**config.mk**
```make
export PLATFORM = ihp-sg13g2
export DESIGN_NAME = micro_sequencer
export DESIGN_NICKNAME = d
export VERILOG_FILES = /design/src/rtl/ms_pkg.sv /design/src/rtl/ms_stack.sv /design/src/rtl/micro_sequencer.sv
export SDC_FILE = /design/constraint.sdc
export NUM_CORES = 1
export LEC_CHECK = 0
export BUFFER_PORTS_ARGS = -buffer_cell sg13g2_buf_2
export CORE_AREA = 20 20 83 86
export CTS_BUF_LIST = sg13g2_buf_8
export CTS_CLUSTER_SIZE = 7
export DETAILED_ROUTE_END_ITERATION = 10
export DIE_AREA = 0 0 103 106
export PLACE_DENSITY = 0.76
export SYNTH_ARGS = -nofsm -noshare
export SYNTH_HDL_FRONTEND = slang
export SYNTH_SLANG_ARGS = --single-unit
```
**constraint.sdc**
```tcl
create_clock -name clk -period 1.2 [get_ports clk]
set_input_delay 0.06 -clock clk [delete_from_list [all_inputs] [get_ports clk]]
set_output_delay 0.06 -clock clk [all_outputs]
set_load 0.05 [all_outputs]
```
**src/rtl/ms_pkg.sv**
```systemverilog
`default_nettype none
// ---------------------------------------------------------------------------
// ms_pkg
// Shared encodings and defaults for the micro_sequencer block.
// Revision: 1.0
// ---------------------------------------------------------------------------
package ms_pkg;

   localparam int ADDR_W_DEF = 8;
   localparam int COND_MOC   = 1;

   typedef enum logic [2:0] {
      ENC  = 3'b000,
      INC  = 3'b001,
      JMP  = 3'b010,
      CJMP = 3'b011,
      WAIT = 3'b100,
      CENC = 3'b101,
      CALL = 3'b110,
      RET  = 3'b111
   } n_mode_t;

endpackage
`default_nettype wire

```
**src/rtl/ms_stack.sv**
```systemverilog
`default_nettype none
// ---------------------------------------------------------------------------
// ms_stack
// LIFO return stack; a push while full overwrites the top entry.
// Revision: 1.0
// ---------------------------------------------------------------------------
module ms_stack #(
   parameter int WIDTH = 8,
   parameter int DEPTH = 4
) (
   input  logic             clk,
   input  logic             reset,
   input  logic             push,
   input  logic             pop,
   input  logic [WIDTH-1:0] din,
   output logic [WIDTH-1:0] dout,
   output logic             full,
   output logic             empty
);

   localparam int PTR_W = $clog2(DEPTH + 1);
   localparam int IDX_W = (DEPTH > 1) ? $clog2(DEPTH) : 1;

   logic [WIDTH-1:0] r_mem [DEPTH];
   logic [PTR_W-1:0] r_sp;
   logic [IDX_W-1:0] w_top_idx;
   logic [IDX_W-1:0] w_wr_idx;

   assign full      = (r_sp == PTR_W'(DEPTH));
   assign empty     = (r_sp == '0);
   assign w_top_idx = IDX_W'(r_sp - PTR_W'(1));
   assign w_wr_idx  = full ? w_top_idx : IDX_W'(r_sp);
   assign dout      = empty ? '0 : r_mem[w_top_idx];

   always_ff @(posedge clk) begin
      if (reset) begin
         r_sp <= '0;
         for (int i = 0; i < DEPTH; i++) begin
            r_mem[i] <= '0;
         end
      end else if (push) begin
         r_mem[w_wr_idx] <= din;
         if (!full) begin
            r_sp <= r_sp + PTR_W'(1);
         end
      end else if (pop && !empty) begin
         r_sp <= r_sp - PTR_W'(1);
      end
   end

endmodule
`default_nettype wire

```
**src/rtl/micro_sequencer.sv**
```systemverilog
`default_nettype none
// ---------------------------------------------------------------------------
// micro_sequencer
// Next-microaddress sequencer; optional return stack under MS_RETURN_STACK_EN.
// Revision: 1.0
// ---------------------------------------------------------------------------
module micro_sequencer
   import ms_pkg::*;
#(
   parameter int ADDR_W      = ADDR_W_DEF,
   parameter int STACK_DEPTH = 4
) (
   input  logic              clk,
   input  logic              reset,
   input  logic [2:0]        n,
   input  logic              inv,
   input  logic [2:0]        s,
   input  logic [ADDR_W-1:0] cr,
   input  logic [7:0]        cond,
   input  logic [ADDR_W-1:0] enc_addr,
   input  logic              halt,
   output logic [ADDR_W-1:0] upc,
   output logic              stack_err
);

   logic [ADDR_W-1:0] r_upc;
   logic [ADDR_W-1:0] w_upc_next;
   logic [ADDR_W-1:0] w_upc_inc;
   logic [ADDR_W-1:0] w_ret_addr;
   logic [7:0]        w_cond;
   logic              w_cnd;

   // Source 0 is the always-true condition, so the external bit is discarded.
   assign w_cond    = {cond[7:1], 1'b1};
   assign w_cnd     = w_cond[s] ^ inv;
   assign w_upc_inc = r_upc + ADDR_W'(1);
   assign upc       = r_upc;

`ifdef MS_RETURN_STACK_EN
   logic              w_push;
   logic              w_pop;
   logic              w_full;
   logic              w_empty;
   logic [ADDR_W-1:0] w_stack_dout;
   logic              r_stack_err;
   logic              w_unused;

   assign w_unused   = &{1'b0, cond[0]};
   assign w_push     = !halt && (n == CALL);
   assign w_pop      = !halt && (n == RET);
   assign w_ret_addr = w_empty ? '0 : w_stack_dout;
   assign stack_err  = r_stack_err;

   ms_stack #(
      .WIDTH (ADDR_W),
      .DEPTH (STACK_DEPTH)
   ) u_stack (
      .clk   (clk),
      .reset (reset),
      .push  (w_push),
      .pop   (w_pop),
      .din   (w_upc_inc),
      .dout  (w_stack_dout),
      .full  (w_full),
      .empty (w_empty)
   );

   always_ff @(posedge clk) begin
      if (reset) begin
         r_stack_err <= 1'b0;
      end else if ((w_push && w_full) || (w_pop && w_empty)) begin
         r_stack_err <= 1'b1;
      end
   end
`else
   logic w_unused;

   assign w_unused   = &{1'b0, cond[0], STACK_DEPTH[0]};
   assign w_ret_addr = '0;
   assign stack_err  = 1'b0;
`endif

   always_comb begin
      w_upc_next = w_upc_inc;
      case (n_mode_t'(n))
         ENC:     w_upc_next = enc_addr;
         INC:     w_upc_next = w_upc_inc;
         JMP:     w_upc_next = cr;
         CJMP:    w_upc_next = w_cnd ? cr : w_upc_inc;
         WAIT:    w_upc_next = w_cnd ? w_upc_inc : r_upc;
         CENC:    w_upc_next = w_cnd ? cr : enc_addr;
         CALL:    w_upc_next = cr;
         RET:     w_upc_next = w_ret_addr;
         default: w_upc_next = w_upc_inc;
      endcase
   end

   always_ff @(posedge clk) begin
      if (reset) begin
         r_upc <= '0;
      end else if (!halt) begin
         r_upc <= w_upc_next;
      end
   end

endmodule
`default_nettype wire
```
==> results of run 1 <==
[kinds of logic after synthesis]
family | after synthesis | synth area share [%]
other cells | 2 | 0.818
simple gates | 60 | 30.8
compound gates | 47 | 28.3
flops | 8 | 22.1
xor+xnor | 4 | 3.27
mux | 7 | 7.67
buf+inv | 15 | 7.06
[layer usage]
metal	routed length [um]	track usage, %	part of all wire, %
Metal5	0	0	0
Metal2	2720	17.6	55
Metal3	2010	9.18	40
Metal4	246	0	4.9
[through the flow]
stage / power [mW] / setup slack [ps] / cells
detailed placement: 0.696 / -123 / 205
global placement: 0.687 / -87.0 / 205
global route: 1.03 / -109 / 212
finish: 0.981 / -45.1 / 212
floorplan: 0.587 / 10.6 / 150
CTS: 0.965 / 2.32 / 209
[layout make-up]
cell class                 instances  share of cell area, %
clock buffer                       3                   2.87
multi-input combinational        118                   50.6
sequential                         8                   16.0
tie                                9                   2.65
clock inverter                     1                  0.221
timing repair buffer              64                   25.7
inverter                           9                   2.06
[power groups by stage]
stage / Sequential, mW / Clock [mW] / Combinational [mW]
after floorplan: 0.444 / 0 / 0.144
after global placement: 0.407 / 0 / 0.280
after detailed placement: 0.408 / 0 / 0.288
after CTS: 0.405 / 0.271 / 0.289
after global routing: 0.408 / 0.278 / 0.339
final: 0.405 / 0.266 / 0.310
[cell usage in the layout (no fill, tap or decap)]
cell      count
buf_2        39
buf_1        20
nand3_1      16
a22oi_1      14
a21oi_1      11
o21ai_1      11
nor2b_1      10
nor2_1        9
inv_1         9
tiehi         8
a221oi_1      7
dfrbpq_1      7
nand2b_1      5
mux2_2        5
nand2_1       4
and2_1        4
xnor2_1       3
nor3_1        3
nand4_1       3
buf_8         3
buf_4         3
mux2_1        2
and3_1        2
nand2_2       2
a21o_1        2
buf_16        2
inv_2         1
nand3b_1      1
a21o_2        1
xor2_1        1
and4_1        1
a21oi_2       1
tielo         1
dfrbpq_2      1
[worst max-delay path, stage by stage]
cell      delay [ps]
buf_16            50
mux2_1           160
and3_1            80
a221oi_1          90
buf_4            150
buf_1             90
mux2_2           200
nand3_1           60
buf_4            100
a21o_1            80
nand4_1          100
[repair_timing]
action / in CTS / in global routing
endpoints found under the setup margin: 0 / 8
setup buffers: 0 / 4
hold endpoints to repair: 0 / 0
resized for setup: 0 / 6
[final timing paths]
| kind | from | end | slack, ps | cells past startpoint |
|---|---|---|---|---|
| hold / removal | reset | upc[7] | 130 | 2 |
| hold reg to reg | upc[7] | upc[7] | 340 | 2 |
| setup reg to reg | upc[1] | upc[7] | 40 | 6 |
| setup / recovery | s[2] | upc[3] | -50 | 11 |
==> impl_metrics.json, run 1 <==
{
  "critPathRequiredTime_ps": 1190,
  "seq_area_um2": 394,
  "switching_share_pct": 26.9,
  "syn2layout_area_growth_pct": 39.1,
  "viasPerCell": 6.00,
  "ys_seq_area_share_pct": 22.1,
  "slew_headroom_pct": 92.7,
  "final_nets": 247,
  "clk_latency_ps": 120,
  "dpl.hpwl_um": 4030,
  "yosysUniqueCellTypes": 30,
  "dieWidth_um": 103,
  "synth.top_cell.area_share_pct": 22.1,
  "ys.flop_type": "dfrbpq_1",
  "p_leak_nw": 96.9,
  "finish.utilization_pct": 65.4,
  "failed_checks": "setup timing",
  "ctsRootBufferMaster": "buf_8",
  "post_cts_hold_buffer_count": 0,
  "ys_seq_elements": 8,
  "yosys.area.top_type": "dfrbpq_1",
  "min_period_ps": 1250,
  "port-buffer-count": 40,
  "p_int_mw": 0.717,
  "finalHoldViolations": 0,
  "critPathArrivalTime_ps": 1230,
  "finClkSkew_ps": 3.22,
  "clkSlewWorstSetupHoldPaths_ps": 30,
  "start_util_pct": 47.0,
  "grt_max_degree": 9,
  "synthTopCellsByArea": "dfrbpq_1, a22oi_1, nand3_1",
  "setup.worst_path.end_class": "register",
  "holdCritPathClass": "in -> reg",
  "place_area_mm2": 0.00228,
  "antenna_left": 0,
  "max_slew.worst_pin.slew_ps": 183,
  "cts_tree": "built",
  "antenna_found_initial": 0,
  "critPathKind": "in -> reg",
  "ir_drop_v": 0.00243,
  "dieArea_mm2": 0.0109,
  "cts.sinks": 8,
  "yosysMostFrequentCell": "nand3_1",
  "avgRoutedWirePerCell_um": 23.5,
  "status": "complete, but fails checks",
  "avgSynthCellArea_um2": 12.4,
  "setup_violations": 4,
  "cts_made_buffers": 3,
  "p_comb_share_pct": 31.6,
  "firstDrtPassIters": 4,
  "gr-usage-all-layers_pct": 6.37,
  "drive_gt1_share_pct": 27.4,
  "multi_input_area_mm2": 0.00125,
  "syn_inst": 143,
  "largest_reg_flops": 8,
  "drt_iter0_drc": 89,
  "tns_ps": -62.7,
  "stdcell_area_mm2": 0.00247,
  "grt_pass1_wl_um": 7820,
  "fillers": 212,
  "drt-total-wl_um": 4970,
  "synthesis.area_mm2": 0.00177,
  "p_clk_share_pct": 27.1,
  "p_switching_mw": 0.264,
  "pin_count": 43,
  "slew_viol_final": 0,
  "yosys-top-cells-count": "nand3_1, a22oi_1, a21oi_1",
  "taps": 0,
  "drv_fanout": 0,
  "coreArea_mm2": 0.00377,
  "drv_cap": 0,
  "h-tree-depth": 1,
  "diodes": 0,
  "grt-ovfl-total": 0,
  "worst-path-max-fanout": 5,
  "gp_congestion": 0.576,
  "grt_pass1_vias": 1268,
  "max_freq_ghz": 0.803,
  "seqPwrFrac_pct": 41.3,
  "grt_setup_unrepaired": "true",
  "drc": 0,
  "die_y_um": 106,
  "power_density_mw_per_mm2": 398,
  "finalCritPeriodShare_pct": 104,
  "num_rows": 16,
  "routed-via-count": 1273,
  "cts_buffer_depth": 2,
  "start_kind": "input port",
  "yosysWarnings": 1,
  "setup_ws_ps": -45.1,
  "whs_ps": 131
}
No activity file was read; power rests on OpenSTA's default activity.
==> run 2, diff against run 1 <==
Settings changed: ABC_AREA set to 1, GPL_ROUTABILITY_DRIVEN set to 0, PLACE_DENSITY 0.76 to 0.69.
==> run 2 against run 1 <==
The flow now finishes without violations. Sequential power is essentially flat. Utilization shrank 11 points. Setup slack better by 190 ps. First-iteration DRC count shrank 58%. Area after synthesis is 13% lower. Critical path depth shrank 1. Global-route usage fell by 1.3 points. Largest power group unchanged.
==> impl_metrics.json, run 2 <==
{
  "status": "finished clean",
  "drt_iter0_drc": 37,
  "dieArea_mm2": 0.0109,
  "drt-total-wl_um": 3690,
  "drive_gt1_share_pct": 30.8,
  "ctsRootBufferMaster": "buf_8",
  "drv_fanout": 0,
  "tns_ps": 0,
  "port-buffer-count": 40,
  "syn_inst": 146,
  "clk_latency_ps": 120,
  "cts_made_buffers": 3,
  "syn2layout_area_growth_pct": 32.7,
  "finalCritPeriodShare_pct": 88.0,
  "grt_max_degree": 9,
  "start_kind": "register",
  "clkSlewWorstSetupHoldPaths_ps": 30,
  "p_leak_nw": 115,
  "cts.sinks": 8,
  "critPathRequiredTime_ps": 1210,
  "max_freq_ghz": 0.947,
  "ys_seq_elements": 8,
  "start_util_pct": 40.7,
  "num_rows": 16,
  "dpl.hpwl_um": 3150,
  "use_metal3_pct": 6.91,
  "cp_num_buf_inv": 0,
  "finalHoldViolations": 0,
  "path_common_cell": "nand2_1",
  "avgSynthCellArea_um2": 10.5,
  "worstPathCellList": "nand3_1 > nor2_2 > nand2_1 > nor2b_2 > nand2_1 > xnor2_1 > nand2_1 > nand2_1 > nor2_1 > nor2b_1",
  "cts_tree": "built",
  "reg2reg_depth": 10,
  "ir_drop_v": 0.00794,
  "dieWidth_um": 103,
  "finalPower_mw": 0.897,
  "slew_headroom_pct": 92.7,
  "max_slew.worst_pin.slew_ps": 182,
  "die_y_um": 106,
  "setup_violations": 0,
  "synth.top_cell.area_share_pct": 25.5,
  "largest_reg_flops": 8,
  "yosys-top-cells-count": "nand2_1, inv_1, nor2_1",
  "slew_viol_final": 0,
  "layout_common_cells": "nand2_1, buf_2, inv_1",
  "max_stage_delay_ps": 200,
  "ys.flop_type": "dfrbpq_1",
  "yosysMostFrequentCell": "nand2_1",
  "slowest_stage": "dfrbpq_2",
  "antenna_found_initial": 0,
  "critPathKind": "reg -> reg",
  "taps": 0,
  "drv_cap": 0,
  "viasPerCell": 4.78,
  "holdCritPathClass": "in -> reg",
  "yosys.area.top_type": "dfrbpq_1",
  "grt_pass1_vias": 972,
  "avgRoutedWirePerCell_um": 18.6,
  "metal4_usage_pct": 0,
  "setup.worst_path.end_class": "register",
  "h-tree-depth": 1,
  "cp.depth": 10,
  "worst-path-max-fanout": 5,
  "min_period_ps": 1060,
  "metal2_usage_pct": 14.6,
  "cts_buffer_depth": 2,
  "grt-ovfl-total": 0,
  "mostFrequentLayoutCell": "nand2_1",
  "finClkSkew_ps": 3.71,
  "power_density_mw_per_mm2": 440,
  "ctsResizeCount": 0,
  "yosysUniqueCellTypes": 20,
  "pin_count": 43,
  "yosysWarnings": 1,
  "drc": 0,
  "antenna_left": 0,
  "path_delay_family": "simple AND/OR/NAND/NOR gates",
  "cts_setup_buffers": 0,
  "holdPathStages": 3,
  "synthesis.area_mm2": 0.00154,
  "ys_seq_area_share_pct": 25.5,
  "routed-via-count": 947,
  "firstDrtPassIters": 4,
  "gr-max-usage-layer": "Metal2",
  "grt_setup_unrepaired": "false",
  "gr-usage-all-layers_pct": 5.08,
  "diodes": 0,
  "synthTopCellsByArea": "dfrbpq_1, nand2_1, nand2_2",
  "coreArea_mm2": 0.00377,
  "grt_pass1_wl_um": 6020,
  "final_nets": 233,
  "post_cts_hold_buffer_count": 0,
  "critPathArrivalTime_ps": 1070
}
==> run 2: logic make-up (layout without fill, tap and decap cells) <==
family	after synthesis	in the layout	share of synthesized area, %
AOI/OAI and AO/OA	11	11	6.49
xor gates and xnor gates	6	6	5.67
buffers and inverters	18	63	7.20
DFF	8	8	25.5
other	2	9	0.945
and+or+nand+nor	101	101	54.2
==> run 2: final timing paths <==
| path | startpoint | slack, ps | end |
|---|---|---|---|
| max | upc[1] | 140 | upc[7] |
| max reg2reg | upc[1] | 140 | upc[7] |
| min reg2reg | upc[6] | 360 | upc[6] |
| min | reset | 180 | upc[3] |
==> run 2: layout make-up <==
class	instances	area, um2
clock buffers	3	70.8
clock inverters	1	5.44
fillers	254	1730
inverters	17	103
multi-input cells	118	1020
flip-flops and latches	8	397
tie cells	9	65.3
repair buffers	42	377
==> run 2: report_power, final <==
part	internal (mW)	switching (mW)
clock network	0.186	0.0802
logic	0.0912	0.135
registers	0.390	0.0139
total	0.668	0.229
==> run 2: per-layer routing <==
layer	share of wire (%)	wire, um	vias up
Metal5	0	0	-
Metal4	1.6	58	0
Metal3	37	1370	16
Metal2	61	2270	382
Metal1	-	-	549
==> run 2: stage by stage <==
step                      cell area [um2]  utilization, %  instances  setup slack [ps]  hold WS (ps)
after floorplan                      1590               -        153              70.8           174
after global placement               1960            52.0        194              70.1           304
after detailed placement             1960            52.0        194              34.1           308
after CTS                            2040            54.0        198               133           178
after global routing                 2040            54.0        198              27.0           197
final                                2040            54.0        198               144           185
==> run 2: worst register-to-register path: cells and delay by family (launching register included) <==
family / cells / stage delay, ps
flip-flops: 1 / 200
XOR/XNOR: 1 / 90
AND/OR/NAND/NOR: 9 / 650
==> run 3, diff against run 2 <==
Settings changed: BUFFER_PORTS_ARGS -buffer_cell sg13g2_buf_2 to -buffer_cell sg13g2_buf_4.
==> run 3 against run 2 <==
Hold slack lost 25 ps. Sequential cell count is the same. First-iteration DRC count fell by 41%. Fmax grew 1.8%. Setup slack better by 19 ps. Largest cell class unchanged. Highest routed layer unchanged.
==> impl_metrics.json, run 3 (synthesis gave the netlist of run 2 again) <==
{
  "status": "finished clean",
  "taps": 0,
  "min_period_ps": 1040,
  "antenna_left": 0,
  "metal3_length_um": 1380,
  "diodes": 0,
  "port-buffer-count": 40,
  "ctsRootBufferMaster": "buf_8",
  "reg2reg_depth": 10,
  "finalHoldViolations": 0,
  "max_stage_delay_ps": 200,
  "dp.cells": 194,
  "drv_cap": 0,
  "finish.utilization_pct": 59.9,
  "reg2reg_slack_ps": 160,
  "gr-usage-all-layers_pct": 5.14,
  "layout_common_cells": "nand2_1, buf_4, inv_1",
  "dieArea_mm2": 0.0109,
  "avgRoutedWirePerCell_um": 18.9,
  "drc": 0,
  "ir_drop_v": 0.00515,
  "clkSlewWorstSetupHoldPaths_ps": 20,
  "start_util_pct": 40.7,
  "worstPathCellList": "nand3_1 > nor2_2 > nand2_2 > nor2b_2 > nand2_1 > xnor2_1 > nand2_1 > nand2_1 > nor2_1 > nor2b_1",
  "whs_ps": 160,
  "holdCritPathClass": "in -> reg",
  "worst-path-max-fanout": 5,
  "path_common_cell": "nand2_1",
  "cts_made_buffers": 3,
  "start_kind": "register",
  "routed-via-count": 932,
  "tns_ps": 0,
  "slew_viol_final": 0,
  "max_freq_ghz": 0.964,
  "grt_pass1_wl_um": 6100,
  "dieWidth_um": 103,
  "wl_metal4_um": 41,
  "power_density_mw_per_mm2": 410,
  "drive_gt1_share_pct": 31.3,
  "drv_fanout": 0,
  "cts.sinks": 8,
  "route.layer.metal2.wl_um": 2340,
  "critPathRequiredTime_ps": 1210,
  "crit_end": "upc[7]",
  "max_slew.worst_pin.slew_ps": 175,
  "pin_count": 43,
  "r2r_end": "upc[7]",
  "grt_pass1_vias": 959,
  "finalCritPeriodShare_pct": 86.4,
  "cts_buffer_depth": 2,
  "num_rows": 16,
  "cp.depth": 10,
  "final_cells": 198,
  "setup_violations": 0,
  "critPathKind": "reg -> reg",
  "syn2layout_area_growth_pct": 47.1,
  "setup.worst_path.end_class": "register",
  "cts_tree": "built",
  "p_leak_nw": 107,
  "finClkSkew_ps": 1.87,
  "ctsResizeCount": 0,
  "cp_num_buf_inv": 0,
  "largest_reg_flops": 8,
  "clk_latency_ps": 120,
  "critPathArrivalTime_ps": 1050,
  "slowest_stage": "dfrbpq_2",
  "grt_max_degree": 9,
  "path_delay_family": "simple AND/OR/NAND/NOR gates",
  "slew_headroom_pct": 93.0,
  "die_y_um": 106,
  "grt-ovfl-total": 0,
  "mostFrequentLayoutCell": "nand2_1",
  "critical_path.startpoint": "upc[1]",
  "post_cts_hold_buffer_count": 0,
  "drt-total-wl_um": 3750,
  "grt_setup_unrepaired": "false",
  "cts_setup_buffers": 0,
  "antenna_found_initial": 0,
  "firstDrtPassIters": 2,
  "h-tree-depth": 1,
  "viasPerCell": 4.71,
  "drt_iter0_drc": 22,
  "coreArea_mm2": 0.00377,
  "final_nets": 233,
  "r2r_start": "upc[1]",
  "dpl.hpwl_um": 3260
}
[run 3: layout make-up]
class | count | area [um2]
clock buffers | 3 | 70.8
flip-flops and latches | 8 | 397
fillers | 235 | 1510
inverters | 17 | 103
clock inverters | 1 | 5.44
repair buffers | 42 | 595
tie cells | 9 | 65.3
multi-input cells | 118 | 1020
[run 3: worst min-delay path by stage]
stage               startpoint      to  slack (ps)  depth (start not counted)
floorplan                reset  upc[4]         170                          2
global placement         reset  upc[4]         290                          3
detailed placement       reset  upc[0]         290                          3
CTS                      reset  upc[4]         160                          3
global route             reset  upc[0]         180                          3
finish                   reset  upc[1]         160                          3
[run 3: worst min-delay path, delay by kind of cell]
kind / cells / cell delay (ps)
and+or+nand+nor: 1 / 60
buffers and inverters: 1 / 90
AOI/OAI and AO/OA: 1 / 30
[run 3: report_power, final]
| part | switching (mW) | internal [mW] |
|---|---|---|
| registers | 0.0148 | 0.390 |
| logic | 0.135 | 0.123 |
| clock network | 0.0772 | 0.186 |
[run 3: stage by stage]
stage                     worst slack, ps  instance area, um2  total power, mW
after global routing                 14.9                2260            0.967
after global placement               75.3                2180            0.662
after CTS                             120                2260            0.932
after detailed placement             41.2                2180            0.667
after floorplan                      70.8                1590            0.551
final                                 163                2260            0.926
[run 3: metal layers]
layer / track usage, % / up-vias / share of wire [%]
Metal5: 0 / - / 0
Metal4: 0 / 0 / 1.1
Metal3: 6.95 / 10 / 37
Metal2: 14.9 / 370 / 62
Metal1: - / 552 / -
